$ cat config.mk
export PLATFORM = ihp-sg13g2
export DESIGN_NAME = step_ramp_gen
export DESIGN_NICKNAME = d
export VERILOG_FILES = /design/src/rtl/step_gen_pkg.sv /design/src/rtl/step_pulse_fsm.sv /design/src/rtl/step_ramp_gen.sv
export SDC_FILE = /design/constraint.sdc
export NUM_CORES = 1
export LEC_CHECK = 0
export BUFFER_PORTS_ARGS = -buffer_cell sg13g2_buf_1
export CAP_MARGIN = 20
export CORE_AREA = 18 18 256 307
export CTS_BUF_LIST = sg13g2_buf_4
export DETAILED_ROUTE_END_ITERATION = 10
export DIE_AREA = 0 0 274 325
export GPL_ROUTABILITY_DRIVEN = 0
export SLEW_MARGIN = 25
export SYNTH_ARGS = -nofsm -noshare
export SYNTH_HDL_FRONTEND = slang
export SYNTH_HIERARCHICAL = 1
export SYNTH_SLANG_ARGS = --single-unit
export TNS_END_PERCENT = 1
$ cat constraint.sdc
create_clock -name clk -period 5.1 [get_ports clk]
set_input_delay 0.255 -clock clk [delete_from_list [all_inputs] [get_ports clk]]
set_output_delay 0.255 -clock clk [all_outputs]
set_load 0.005 [all_outputs]
$ cat src/rtl/step_gen_pkg.sv
// Shared definitions for the step generator family: pulse FSM encoding,
// default timing constants and direction pin polarity.
package step_gen_pkg;

    typedef enum logic [1:0] {
        ST_IDLE  = 2'd0,
        ST_SETUP = 2'd1,
        ST_HIGH  = 2'd2,
        ST_GAP   = 2'd3
    } step_state_t;

    localparam int DEF_VEL_W      = 32;
    localparam int DEF_ACC_PERIOD = 1000;
    localparam int DEF_CNT_W      = 10;
    localparam int DEF_DIR_SETUP  = 100;
    localparam int DEF_STEP_HIGH  = 300;
    localparam int DEF_STEP_GAP   = 100;

    // dir pin level that means "moving toward negative position"
    localparam logic DIR_NEG = 1'b1;

endpackage

$ cat src/rtl/step_pulse_fsm.sv
// Turns DDA step requests into driver pulses with dir-setup, high and gap
// timing; reports the committed position change and dropped requests.
//
// state    | meaning
// ---------+------------------------------------------------------------
// ST_IDLE  | waiting for a step request
// ST_SETUP | dir just changed, holding off the step edge for DIR_SETUP clocks
// ST_HIGH  | step pin high for STEP_HIGH clocks
// ST_GAP   | step pin low for STEP_GAP clocks; position commits on last edge
module step_pulse_fsm
    import step_gen_pkg::*;
#(
    parameter int CNT_W     = DEF_CNT_W,
    parameter int DIR_SETUP = DEF_DIR_SETUP,
    parameter int STEP_HIGH = DEF_STEP_HIGH,
    parameter int STEP_GAP  = DEF_STEP_GAP
) (
    input  logic clk,
    input  logic reset,
    input  logic abort,
    input  logic req,
    input  logic dir_in,
    input  logic clear_overrun,
    output logic step,
    output logic dir,
    output logic pos_inc,
    output logic pos_dec,
    output logic overrun,
    output logic idle
);

    if (DIR_SETUP > (1 << CNT_W) || STEP_HIGH > (1 << CNT_W) || STEP_GAP > (1 << CNT_W)
        || STEP_HIGH < 1 || STEP_GAP < 1 || DIR_SETUP < 0) begin : g_bad_timing
        $error("step_pulse_fsm: timing parameters do not fit the CNT_W counter");
    end

    localparam logic [CNT_W-1:0] SETUP_TC = CNT_W'(DIR_SETUP - 1);
    localparam logic [CNT_W-1:0] HIGH_TC  = CNT_W'(STEP_HIGH - 1);
    localparam logic [CNT_W-1:0] GAP_TC   = CNT_W'(STEP_GAP - 1);

    step_state_t      state, state_nxt;
    logic [CNT_W-1:0] cnt, cnt_nxt;
    logic             step_nxt, dir_nxt, overrun_nxt;

    always_ff @(posedge clk) begin
        if (reset) begin
            state   <= ST_IDLE;
            cnt     <= '0;
            step    <= 1'b0;
            dir     <= 1'b0;
            overrun <= 1'b0;
        end else begin
            state   <= state_nxt;
            cnt     <= cnt_nxt;
            step    <= step_nxt;
            dir     <= dir_nxt;
            overrun <= overrun_nxt;
        end
    end

    always_comb begin
        state_nxt   = state;
        cnt_nxt     = cnt;
        step_nxt    = step;
        dir_nxt     = dir;
        overrun_nxt = overrun;
        pos_inc     = 1'b0;
        pos_dec     = 1'b0;

        if (clear_overrun)
            overrun_nxt = 1'b0;
        if (req && state != ST_IDLE)
            overrun_nxt = 1'b1;

        case (state)
            ST_IDLE: begin
                if (req) begin
                    cnt_nxt = '0;
                    dir_nxt = dir_in;
                    // a zero setup time degenerates into the same-dir path
                    if (dir_in != dir && DIR_SETUP != 0) begin
                        state_nxt = ST_SETUP;
                    end else begin
                        step_nxt  = 1'b1;
                        state_nxt = ST_HIGH;
                    end
                end
            end
            ST_SETUP: begin
                if (cnt == SETUP_TC) begin
                    cnt_nxt   = '0;
                    step_nxt  = 1'b1;
                    state_nxt = ST_HIGH;
                end else begin
                    cnt_nxt = cnt + 1'b1;
                end
            end
            ST_HIGH: begin
                if (cnt == HIGH_TC) begin
                    cnt_nxt   = '0;
                    step_nxt  = 1'b0;
                    state_nxt = ST_GAP;
                end else begin
                    cnt_nxt = cnt + 1'b1;
                end
            end
            ST_GAP: begin
                if (cnt == GAP_TC) begin
                    cnt_nxt   = '0;
                    pos_inc   = (dir != DIR_NEG);
                    pos_dec   = (dir == DIR_NEG);
                    state_nxt = ST_IDLE;
                end else begin
                    cnt_nxt = cnt + 1'b1;
                end
            end
            default: begin
                cnt_nxt   = '0;
                state_nxt = ST_IDLE;
            end
        endcase

        // abort drops the pulse in flight without committing it; dir and overrun hold
        if (abort) begin
            state_nxt   = ST_IDLE;
            cnt_nxt     = '0;
            step_nxt    = 1'b0;
            dir_nxt     = dir;
            overrun_nxt = overrun;
            pos_inc     = 1'b0;
            pos_dec     = 1'b0;
        end
    end

    assign idle = (state == ST_IDLE);

endmodule

$ cat src/rtl/step_ramp_gen.sv
// Single-axis step generator: velocity ramp toward a target, DDA phase
// accumulator, pulse timing FSM and absolute position counter.
module step_ramp_gen
    import step_gen_pkg::*;
#(
    parameter int VEL_W      = DEF_VEL_W,
    parameter int ACC_PERIOD = DEF_ACC_PERIOD,
    parameter int CNT_W      = DEF_CNT_W,
    parameter int DIR_SETUP  = DEF_DIR_SETUP,
    parameter int STEP_HIGH  = DEF_STEP_HIGH,
    parameter int STEP_GAP   = DEF_STEP_GAP
) (
    input  logic             clk,
    input  logic             reset,
    input  logic             enable,
    input  logic [VEL_W-1:0] velocity,
    input  logic [VEL_W-1:0] max_accel,
    input  logic [VEL_W-1:0] data_in,
    input  logic             set_position,
    input  logic             clear_overrun,
    output logic [VEL_W-1:0] position,
    output logic [VEL_W-1:0] cur_velocity,
    output logic [VEL_W-1:0] acc,
    output logic             step,
    output logic             dir,
    output logic             busy,
    output logic             overrun
);

    localparam int CYC_W = (ACC_PERIOD > 1) ? $clog2(ACC_PERIOD) : 1;
    localparam logic [CYC_W-1:0] CYC_TC = CYC_W'(ACC_PERIOD - 1);

    logic [CYC_W-1:0] cycle;
    logic [VEL_W-1:0] tgt, vel_nxt, acc_nxt;
    logic [VEL_W:0]   diff, diff_mag;
    logic             req, pos_inc, pos_dec, fsm_idle;

    always_comb begin
        tgt = enable ? velocity : '0;
        // one extra bit keeps the signed difference free of overflow
        diff     = {tgt[VEL_W-1], tgt} - {cur_velocity[VEL_W-1], cur_velocity};
        diff_mag = diff[VEL_W] ? (~diff + 1'b1) : diff;
        if (diff_mag <= {1'b0, max_accel})
            vel_nxt = tgt;
        else if (diff[VEL_W])
            vel_nxt = cur_velocity - max_accel;
        else
            vel_nxt = cur_velocity + max_accel;

        acc_nxt = acc + cur_velocity;
        req     = acc_nxt[VEL_W-1] ^ acc[VEL_W-1];
    end

    always_ff @(posedge clk) begin
        if (reset) begin
            cycle        <= '0;
            position     <= '0;
            cur_velocity <= '0;
            acc          <= '0;
        end else if (set_position) begin
            cycle        <= '0;
            position     <= data_in;
            cur_velocity <= '0;
            acc          <= '0;
        end else begin
            acc <= acc_nxt;
            if (cycle == CYC_TC) begin
                cycle        <= '0;
                cur_velocity <= vel_nxt;
            end else begin
                cycle <= cycle + 1'b1;
            end
            if (pos_inc)
                position <= position + 1'b1;
            else if (pos_dec)
                position <= position - 1'b1;
        end
    end

    step_pulse_fsm #(
        .CNT_W     (CNT_W),
        .DIR_SETUP (DIR_SETUP),
        .STEP_HIGH (STEP_HIGH),
        .STEP_GAP  (STEP_GAP)
    ) u_pulse (
        .clk           (clk),
        .reset         (reset),
        .abort         (set_position),
        .req           (req),
        .dir_in        (cur_velocity[VEL_W-1]),
        .clear_overrun (clear_overrun),
        .step          (step),
        .dir           (dir),
        .pos_inc       (pos_inc),
        .pos_dec       (pos_dec),
        .overrun       (overrun),
        .idle          (fsm_idle)
    );

    assign busy = !fsm_idle || (cur_velocity != '0);

endmodule

# Yosys cells after proc, flatten, opt, wreduce, memory -nomap -nowiden
# Cells that the tools add are included.
# op_classes
add_sub_neg	9
multipliers	0
n_div	0
magnitude_cmp	1
eq_ne	12
shift	0
mux	30
bitwise_logic	4
reduce_logical	16
# ops
cell	n
$mux W32	6
$add A32 B32 Y32	2
$add A33 B1 Y33 const B	1
$le A33 B32 Y1	1
$mux W33	1
$not A33 Y33	1
$sub A32 B32 Y33	1
$add A32 B1 Y32 const B	1
$reduce_bool A32 Y1	1
$sub A32 B1 Y32 const B	1
$sub A32 B32 Y32	1
$mux W10	3
$pmux W10 S3	1
$add A10 B1 Y10 const B	2
$mux W1	12
$eq A10 B10 Y1 const B	1
$eq A10 B7 Y1 const B	1
$eq A10 B9 Y1 const B	1
$mux W2	5
$ne A2 B1 Y1 const B	4
$pmux W2 S4	1
$reduce_bool A3 Y1	2
$reduce_and A5 Y1	1
$eq A2 B2 Y1 const B	2
16 further kinds	19
# word_totals
regBits	121
latchBits	0
ram_bits	0
romBits	0
input_bits	101
output_inout_bits	100
word_cells	81
mem_count	0

# Depth between registers and ports, before layout
# Gate-level depths: netlist of the first run.
# depth
depth_word	7
mapped_depth	39

# Modules after synthesis
# The synthesis of the first run kept the hierarchy.
# by_module_without_submodules
module	n_inst	cells_per_inst	area_each_um2	seq_area_each_um2
step_ramp_gen	1	2513	28673.1	5192.8
step_pulse_fsm	1	104	1620.2	734.8

# Worst setup path after synthesis of the first run
# Ideal clock, no wire load.
# synth_path
kind	flip-flop to flip-flop
startpoint	register cur_velocity[0]
endpoint	register cur_velocity[6]
arrival_time_ns	4.208
required_ns	4.976
path_slack_ns	0.768
stages_incl_launch_ff	39
period_less_slack_ns	4.332
path_cell_list	dfrbpq_1 buf_8 or2_1 buf_4 a221oi_1 buf_4 a221oi_1 or4_1 buf_1 and4_1 nor3_1 buf_1 nand4_1 buf_4 a221oi_1 buf_2 and4_1 buf_8 (+3 left out) a21o_1 a21oi_1 o21ai_1 and4_1 buf_2 or3_1 and2_1 nor4_2 mux2_1 a221oi_1 nand3_1 a21o_1 a21o_1 buf_4 buf_8 nor3_1 o21ai_1 a21oi_2
# synth_between
elab_chain_cells	6
elab_cells_between_ends	9
cone_classes	add/sub: 4; order compare: 1; mux: 3; bitwise: 1
# synth_rtl
element	line	rtl
start: declaration	step_ramp_gen.sv:22	output logic [VEL_W-1:0] cur_velocity,
start signal: assignment	step_ramp_gen.sv:69	cur_velocity <= vel_nxt;
$sub A32 B32 Y33	step_ramp_gen.sv:41	diff = {tgt[VEL_W-1], tgt} - {cur_velocity[VEL_W-1], cur_velocity};
$not A33 Y33	step_ramp_gen.sv:42	diff_mag = diff[VEL_W] ? (~diff + 1'b1) : diff;
$add A33 B1 Y33	step_ramp_gen.sv:42	
$mux W33	step_ramp_gen.sv:42	
$le A33 B32 Y1	step_ramp_gen.sv:43	if (diff_mag <= {1'b0, max_accel})
$mux W32 *	step_ramp_gen.sv:43	
# Mark *: on every way between the ends. The rest lies on a longest branch, timed or not.
# A chain may end at the register's enable or synchronous reset.

# Worst setup path after layout of the first run
# layout_path
startpoint	register cur_velocity[3]
endpoint	register cur_velocity[31]
# Same word-level chain as after synthesis.

==> results of run 1 <==
==> flip-flops by register name, summed over array words and instances, names as in the netlist <==
name             flops
acc                 32
cur_velocity        32
position            32
cycle               10
u_pulse/cnt         10
u_pulse/state        2
u_pulse/dir          1
u_pulse/overrun      1
u_pulse/step         1
==> power groups by stage <==
stage / registers (mW) / clock network (mW) / logic [mW]
floorplan: 1.32 / 0 / 0.671
detailed placement: 1.32 / 0 / 0.807
CTS: 1.31 / 0.663 / 0.818
global placement: 1.32 / 0 / 0.790
global route: 1.31 / 0.715 / 0.922
finish: 1.31 / 0.655 / 0.844
==> logic make-up after synthesis <==
group | Yosys count | share of synthesized area
AOI/OAI and AO/OA | 643 | 0.211
xor gates and xnor gates | 258 | 0.124
buffers and inverters | 415 | 0.114
DFF | 121 | 0.196
muxes | 19 | 0.0114
other | 2 | 0.000479
and+or+nand+nor | 1159 | 0.344
==> layer usage <==
layer	share of wire	routed length, um	global-route usage
Metal3	0.43	33800	0.171
Metal4	0.073	5730	0.00971
Metal2	0.50	39100	0.281
Metal5	0.00033	26	0.000191
==> worst max-delay path, delay by kind of cell, from the launching register on <==
family	cells	cell delay, ps
AOI/OAI and AO/OA	12	1680
xor gates and xnor gates	1	100
buffers and inverters	7	900
DFF	1	260
and+or+nand+nor	12	1670
==> layout by cell type, fill, tap and decap left out, types with 13 or more instances in the layout <==
cell type      count
a21o_1            54
nor3_1            90
o21ai_1          256
nor3_2            25
nand4_1           31
buf_4             57
nor2_1           306
dlygate4sd3_1     17
and3_1            27
nand2b_1          58
a22oi_1           47
nand2_1          236
or3_1             16
a21oi_1          227
a221oi_1          49
xnor2_1          180
buf_1            413
nand3_1           95
dfrbpq_1         118
buf_2             36
inv_1             94
nand3b_1          21
or4_1             13
xor2_1            78
nor2b_1           53
nor4_1            32
mux2_1            19
tiehi            121
or2_1             45
and2_1            60
and4_1            29
==> what timing repair did <==
action                                  in CTS  in global routing
resized for setup                            0                 23
hold endpoints to repair                    16                  2
setup buffers                                0                 25
endpoints found under the setup margin       0                 36
hold buffers                                15                  2
==> worst paths after layout <==
check / slack [ps] / start / to / depth (start not counted)
worst max-delay path: 310 / cur_velocity[3] / cur_velocity[31] / 32
worst min-delay path: 40 / data_in[23] / position[23] / 3
worst max register to register: 310 / cur_velocity[3] / cur_velocity[31] / 32
worst min register to register: 310 / u_pulse/step / u_pulse/step / 2
==> layout make-up <==
class,instances,area (sq um)
fillers,4317,35400
multi-input cells,2079,21000
flip-flops and latches,121,5930
repair buffers,479,3840
tie cells,121,878
clock buffers,49,711
inverters,90,495
clock inverters,7,38.1
==> metrics.md, run 1 <==
| Metric | Value |
|---|---|
| Worst slew margin | 0.671 |
| Hold slack | slightly below 40 ps |
| Tap Count | 0 |
| Die Span Y | 325 um |
| Slowest cell delay on critical path | between 200 and 300 ps |
| Result of the run | finished with violations |
| Synth Instances | between 2000 and 3000 |
| Ratio of cells with drive above 1 in the final layout | 0.0547 |
| CORE AREA | 0.0683 sq mm |
| Post-DR wirelength/cell | about 27 um |
| Final Hold Vio Count | 0 |
| Diode count | 0 |
| Placed Area | 0.0316 sq mm |
| Warnings from Yosys | 4 |
| TritonCTS clock tree | done |
| Setup_tns | 0 ps |
| Grt total ovfl | 0 |
| Worst Slack Setup Final | ~310 ps |
| Post-synth top flop | dfrbpq_1 |
| Final Util | 0.482 |
| Share of power burned in registers | 0.466 |
| Switching power | ~0.82 mW |
| TritonCTS Buffers | 49 |
| # clock sinks | 121 |
| Yosys top cell area share | 0.196 |
| Final setup vio count | 0 |
| Post-Place Setup Slack | -219 ps |
| Fin. max-slew vios | 0 |
| Largest net degree at the start of global routing | 17 |
| Initial antenna violation count | 0 |
| GR Util All Layers | 0.112 |
| First-pass GRT wire length | around 120 mm |
| Sequential area share after synthesis | 0.196 |
| Worst-path fanout max | 8 |
| # Max-Cap Violations | 0 |
| Die X | around 270 um |
| I/O Buffers | 200 |
| Sw Share | 0.293 |
| Yosys top cell by area | dfrbpq_1 |
| Clk pin slew, worst setup/hold paths | 40 ps |
| Worst-Skew Late Latency | between 400 and 500 ps |
| Clock power share | 0.233 |
| Netlist cell types | 39 |
| Final Critical Period | around 4800 ps |
| Leak pwr | between 2000 and 2500 nW |
| Row Count | between 70 and 80 |
| Worst EP required | 5370 ps |
| Vias in the first global route | roughly 18000 |
| Worst hold path class | in2reg |
| Worst path slowest cell | a221oi_1 |
| Combinational Power Share | 0.300 |
| 1st-pass router iterations | 5 |
| Post-Syn Area | 0.0303 sq mm |
| Die area | 0.0891 sq mm |
| Starting Density | 0.444 |
| DRT iter0 DRCs | approximately 1400 |
| Cell Pwr Density | approximately 85 mW/mm^2 |
| Vias/cell | between 6 and 7 |
| Final instance area | 0.0329 sq mm |
| Via count | 18827 |
| Total Nets Final | around 3000 |
| Crit end category | register |
| Synth-to-Final Area Change | 8.57% |
| Post-synth top cells | 306 x nor2_1, 256 x o21ai_1, 237 x buf_1 |
| Htree depth | 5 |
| Clock Tree Buf Depth | 3 |
| Worst-case clock skew | about 20 ps |
| Crit Path Class | reg2reg |
| Fin cells | between 2000 and 3000 |
| Root Driver | buf_4 |
| Crit share post-route | 0.938 |
| Fmax | roughly 210 MHz |
| Seq cells post-synth | roughly 120 |
| Critical path arrival | a little over 5000 ps |
| Post-route ant nets | 0 |
| IO Pins | approximately 200 |
| RSZ-0062 raised after global routing | yes |
| Overall power | between 2 and 3 mW |
| Top-count cell post-synth | nor2_1 |
| Syn avg cell area | between 10 and 15 sq um |
| Crit start category | register |
| DRC errors left | 0 |
| Area contributors post-synth | dfrbpq_1 20%, xnor2_1 8.6%, o21ai_1 7.7%, nor2_1 7.3%, a21oi_1 6.9% |
| Final HPWL DP | roughly 65 mm |
| WL final | between 70 and 80 mm |
| Failing checks | max-fanout violations |
| Max IR drop VDD | 3.72 mV |
| Cell count after placement | around 2800 |
| Int Power | around 2.0 mW |
| Max-fanout violation count | 1 |
| Slew at the pin closest to its max-slew limit | about 830 ps |
Note: power is estimated with default switching activity, not from simulation.
==> inputs of run 2 (changes only) <==
Settings changed: CELL_PAD_IN_SITES_DETAIL_PLACEMENT set to 1, CELL_PAD_IN_SITES_GLOBAL_PLACEMENT set to 1, HOLD_SLACK_MARGIN set to 0.02, PLACE_DENSITY_LB_ADDON set to 0.1.
==> metrics.md, run 2 (synthesis gave the netlist of run 1 again) <==
| Metric | Value |
|---|---|
| Result of the run | finished with violations |
| Failing checks | max-fanout violations |
| Post-route ant nets | 0 (unchanged) |
| TritonCTS clock tree | done |
| Placed Area | 0.0322 sq mm (+2.0%) |
| Post-Place Setup Slack | -107 ps (+112 ps) |
| Crit share post-route | 0.924 (-0.0142) |
| Total Nets Final | 3108 (+2.2%) |
| Crit start category | register |
| Slowest cell delay on critical path | 230 ps (-50 ps) |
| Grt total ovfl | 0 (unchanged) |
| Final setup vio count | 0 (unchanged) |
| Tap Count | 0 (unchanged) |
| Row Count | 76 (unchanged) |
| Initial antenna violation count | 0 (unchanged) |
| Ratio of cells with drive above 1 in the final layout | 0.0558 (+0.00113) |
| DRC errors left | 0 (unchanged) |
| Final Critical Period | 4710 ps (-72.6 ps) |
| 1st-pass router iterations | 5 (unchanged) |
| TritonCTS Buffers | 49 (unchanged) |
| Diode count | 0 (unchanged) |
| Worst path slowest cell | a221oi_1 |
| Worst EP required | 5390 ps (+20 ps) |
| Fin. max-slew vios | 0 (unchanged) |
| Final HPWL DP | 72.0 mm (+11%) |
| Clock Tree Buf Depth | 3 (unchanged) |
| Slew at the pin closest to its max-slew limit | 437 ps (-389 ps) |
| Crit Path Class | reg2reg |
| I/O Buffers | 200 (unchanged) |
| Final instance area | 0.0337 sq mm (+2.4%) |
| Worst-Skew Late Latency | 420 ps (about the same) |
| Register area | 0.00593 sq mm (about the same) |
| First-pass GRT wire length | 132 mm (+10%) |
| Root Driver | buf_4 |
| Leak pwr | 1970 nW (-14%) |
| Synth-to-Final Area Change | 11.2% |
| Worst-case clock skew | 17.3 ps (-2.61 ps) |
| Vias in the first global route | 18929 (+6.6%) |
| Final Hold Vio Count | 0 (unchanged) |
| Most common cell after layout, fill and taps aside | buf_1 |
| Cell Pwr Density | 86.3 mW/mm^2 (+1.0%) |
| Int Power | 2.04 mW (+3.1%) |
| Worst hold path class | in2reg |
| # Max-Cap Violations | 0 (unchanged) |
| Worst-path fanout max | 8 (unchanged) |
| Share of power burned in registers | 0.451 (-0.015) |
| Post-DR wirelength/cell | 28.7 um (+7.6%) |
| Vias/cell | 6.32 (-1.0%) |
| Max-fanout violation count | 1 (unchanged) |
| Die area | 0.0891 sq mm (unchanged) |
| Sw Share | 0.296 (+0.00286) |
| Max IR drop VDD | 3.10 mV (-17%) |
| Worst slew margin | 0.826 (+0.155) |
| Worst Slack Setup Final | 386 ps (+72.6 ps) |
| Switching power | 0.860 mW (+4.5%) |
| Via count | 19048 (+1.2%) |
| Fmax | 212 MHz (+1.5%) |
| Die X | 274 um (unchanged) |
| Largest regs | acc x32, cur_velocity x32, position x32 |
| Most used cell, CP | o21ai_1 |
| Largest net degree at the start of global routing | 17 (unchanged) |
| Htree depth | 5 (unchanged) |
| # clock sinks | 121 (unchanged) |
| Clk pin slew, worst setup/hold paths | 40 ps (about the same) |
| Combinational Power Share | 0.322 (+0.022) |
| Fillers | 5362 (+24%) |
| DRT iter0 DRCs | 1381 (+2.3%) |
| GR Util All Layers | 0.124 (+0.0112) |
| WL final | 86.5 mm (+10%) |
| CORE AREA | 0.0683 sq mm (unchanged) |
| Crit end category | register |
| Commonest non-fill, non-tap cells in the layout | 460 x buf_1, 306 x nor2_1, 256 x o21ai_1 |
| Die Span Y | 325 um (unchanged) |
| Critical path arrival | 5010 ps (-40 ps) |
| Clock power share | 0.228 (-0.005) |
| Starting Density | 0.444 (unchanged) |
| IO Pins | 201 (unchanged) |
| Multi-input gate area | 0.0210 sq mm (about the same) |
run 2: changes by cell type in the layout (fill, tap and decap cells not counted), sizes merged:
cell and change:
dlygate4sd3 +12, buf +54
run 2: timing repair:
action / 4_1_cts / 5_1_grt
hold buffers: 29 / 0
resized for setup: 0 / 24
endpoints found under the setup margin: 0 / 47
endpoints found under the hold margin: 30 / 0
setup buffers: 0 / 23
run 2: final cells by class:
| class | instances | area share |
|---|---|---|
| clock buffers | 49 | 0.0211 |
| inverters | 90 | 0.0146 |
| repair buffers | 545 | 0.138 |
| clock inverters | 7 | 0.00113 |
| tie cells | 121 | 0.0261 |
| multi-input cells | 2079 | 0.623 |
| flip-flops and latches | 121 | 0.176 |
run 2: power groups by stage:
stage          Sequential (mW)  Combinational (mW)  Clock, mW
5_1_grt                   1.31                1.02      0.720
4_1_cts                   1.31               0.921      0.671
3_3_place_gp              1.32               0.878          0
2_1_floorplan             1.32               0.671          0
3_5_place_dp              1.32               0.903          0
6_report                  1.31               0.935      0.662
run 2: critical path: cells and delay by family, from the launching register on:
family          cells  cell delay (ps)
compound gates     19             2510
buf+inv             8             1170
simple gates        6              690
flops               1              210
run 2: layer usage:
layer / up-vias / wire length (um) / track usage
Metal1: 9619 / - / -
Metal2: 8857 / 47700 / 0.332
Metal3: 570 / 34700 / 0.176
Metal4: 2 / 4030 / 0.00325
Metal5: - / 111 / 0.000572
run 2: worst paths after layout:
path | slack (ps) | end | from | cells past startpoint
worst min register to register | 320 | u_pulse/overrun | u_pulse/overrun | 2
worst max-delay path | 390 | cur_velocity[21] | cur_velocity[1] | 33
worst min-delay path | 60 | position[11] | data_in[11] | 3
worst max register to register | 390 | cur_velocity[21] | cur_velocity[1] | 33
run 2: per-stage QoR:
| stage | TNS, ps | cells | util | hold slack [ps] | power [mW] |
|---|---|---|---|---|---|
| after floorplan | 0 | 2736 | - | 287 | 1.99 |
| after global placement | 0 | 2904 | 0.472 | 300 | 2.20 |
| after detailed placement | -1640 | 2904 | 0.472 | 313 | 2.23 |
| after CTS | 0 | 2989 | 0.490 | 21.6 | 2.90 |
| after global routing | -67.7 | 3012 | 0.494 | 23.1 | 3.05 |
| final | 0 | 3012 | 0.494 | 56.7 | 2.91 |
==> inputs of run 3 (changes only) <==
Settings changed: CORE_AREA 18 18 256 307 to 18 18 262 313, DIE_AREA 0 0 274 325 to 0 0 280 331.
Clock period 5.1 ns to 4.21 ns, I/O delays scaled along.
==> metrics.md, run 3 (synthesis gave the netlist of run 1 again) <==
| Metric | Value |
|---|---|
| Ratio of cells with drive above 1 in the final layout | 0.0628 (+0.00700) |
| Die Span Y | 331 um (+1.8%) |
| Worst EP required | 4480 ps (-910 ps) |
| Reg2Reg Setup Slack | -690 ps (-1080 ps) |
| Synth-to-Final Area Change | 22.5% |
| Placed Area | 0.0353 sq mm (+9.5%) |
| # Max-Cap Violations | 0 (unchanged) |
| Cell Pwr Density | 99.9 mW/mm^2 (+16%) |
| Result of the run | finished with violations |
| Critical path arrival | 5170 ps (+160 ps) |
| TritonCTS clock tree | done |
| # clock sinks | 121 (unchanged) |
| Crit start category | register |
| Max-fanout violation count | 1 (unchanged) |
| First-pass GRT wire length | 142 mm (+7.8%) |
| WL final | 93.2 mm (+7.7%) |
| Final HPWL DP | 78.6 mm (+9.1%) |
| Final Hold Vio Count | 0 (unchanged) |
| Clock Tree Buf Depth | 3 (unchanged) |
| Root Driver | buf_4 |
| Register area | 0.00593 sq mm (about the same) |
| Crit share post-route | 1.17 (+0.241) |
| Final instance area | 0.0371 sq mm (+10%) |
| Largest net degree at the start of global routing | 17 (unchanged) |
| Final setup vio count | 47 (+47) |
| Post-DR wirelength/cell | 27.2 um (-5.3%) |
| Routed wl Metal3 | 36.8 mm (+5.9%) |
| Worst path slowest cell | nor4_1 |
| Hold slack | 141 ps (+84.6 ps) |
| Diode count | 0 (unchanged) |
| Tap Count | 0 (unchanged) |
| Crit Path Class | reg2reg |
| TritonCTS Buffers | 49 (unchanged) |
| Worst-Skew Late Latency | 430 ps (about the same) |
| Commonest non-fill, non-tap cells in the layout | 830 x buf_1, 306 x nor2_1, 256 x o21ai_1 |
| Grt total ovfl | 0 (unchanged) |
| Worst path bufs/invs | 9 (+1) |
| Fillers | 5653 (+5.4%) |
| Starting Density | 0.428 (-0.0161) |
| Worst-path fanout max | 8 (unchanged) |
| Vias/cell | 6.00 (-5.1%) |
| Fin. max-slew vios | 0 (unchanged) |
| Multi-input gate area | 0.0211 sq mm (+0.41%) |
| Post-route ant nets | 0 (unchanged) |
| Vias in the first global route | 20436 (+8.0%) |
| Largest regs | acc x32, cur_velocity x32, position x32 |
| Worst hold path class | in2reg |
| Leak pwr | 1880 nW (-4.8%) |
| Worst Slack Setup Final | -695 ps (-1080 ps) |
| Max IR drop VDD | 1.78 mV (-43%) |
| Die area | 0.0927 sq mm (+4.1%) |
| Crit path max-delay family | compound AO/OA/AOI/OAI gates |
| Metal4 wire length | 4.03 mm (about the same) |
| Final Critical Period | 4900 ps (+191 ps) |
| 1st-pass router iterations | 5 (unchanged) |
| Metal2 wire length | 52.4 mm (+9.9%) |
| Worst slew margin | 0.748 (-0.0780) |
| Slowest cell delay on critical path | 240 ps (about the same) |
| Clk pin slew, worst setup/hold paths | 40 ps (about the same) |
| GR Util All Layers | 0.131 (+0.00708) |
| IO Pins | 201 (unchanged) |
| Worst-case clock skew | 21.4 ps (+4.10 ps) |
| Crit end category | register |
| Most common cell after layout, fill and taps aside | buf_1 |
| Total Nets Final | 3521 (+13%) |
| CORE AREA | 0.0708 sq mm (+3.8%) |
| Die X | 280 um (+2.2%) |
| RSZ-0062 raised after global routing | yes |
| DRT iter0 DRCs | 1287 (-6.8%) |
| Htree depth | 5 (unchanged) |
| Fmax | 204 MHz (-3.9%) |
| Row Count | 77 (+1.3%) |
| Initial antenna violation count | 0 (unchanged) |
| Slew at the pin closest to its max-slew limit | 632 ps (+196 ps) |
| Via count | 20561 (+7.9%) |
| DRC errors left | 0 (unchanged) |
| Failing checks | max-fanout violations, negative setup slack |
| I/O Buffers | 200 (unchanged) |
[run 3: cell type report]
class                           count  share of cell area
Clock buffer                       49              0.0192
Timing Repair Buffer              958               0.215
Clock inverter                      7             0.00103
Multi-Input combinational cell   2079               0.568
Sequential cell                   121               0.160
Tie cell                          121              0.0237
Inverter                           90              0.0133
[run 3: layer usage]
layer | part of all wire | track usage | up-vias
Metal1 | - | - | 10454
Metal2 | 0.56 | 0.353 | 9534
Metal3 | 0.39 | 0.183 | 571
Metal4 | 0.043 | 0.00394 | 2
Metal5 | 0.000075 | 0 | -
[run 3: worst register-to-register path: cells and delay by family, from the launching register on]
kind | cells | stage delay [ps]
AND/OR/NAND/NOR | 12 | 1630
multiplexers | 1 | 130
flip-flops | 1 | 210
AO/OA/AOI/OAI | 12 | 1710
buffers and inverters | 9 | 960
XOR/XNOR | 1 | 100
[run 3: where the power goes]
part	internal, mW	switching, mW	total (mW)
Clock	0.429	0.357	0.787
Sequential	1.57	0.0154	1.59
Combinational	0.609	0.723	1.33
Total	2.61	1.09	3.71
[run 3: worst paths after layout]
| path | from | end | cells after the start |
|---|---|---|---|
| hold reg to reg | cycle[0] | cycle[0] | 1 |
| setup reg to reg | cur_velocity[0] | cur_velocity[14] | 35 |
| setup / recovery | cur_velocity[0] | cur_velocity[14] | 35 |
| hold / removal | set_position | u_pulse/overrun | 5 |
[run 3: stage by stage]
stage                     total power [mW]  setup slack [ps]  setup TNS (ps)  utilization  cells
final                                 3.71              -695          -25130        0.524   3425
after global routing                  3.90             -1140          -47710        0.524   3425
after CTS                             3.67              -617          -22790        0.521   3418
after detailed placement              2.81              -801          -28490        0.498   3311
after global placement                2.77              -752          -24260        0.498   3311
after floorplan                       2.42             -18.0            -204            -   2736
[run 3: what timing repair did]
item | in CTS | in global routing
endpoints found under the hold margin | 33 | 0
gates cloned | 0 | 0
pin swaps | 27 | 36
setup endpoints to repair | 50 | 54
hold buffers | 36 | 0
setup buffers | 16 | 8
gates resized for setup | 30 | 22
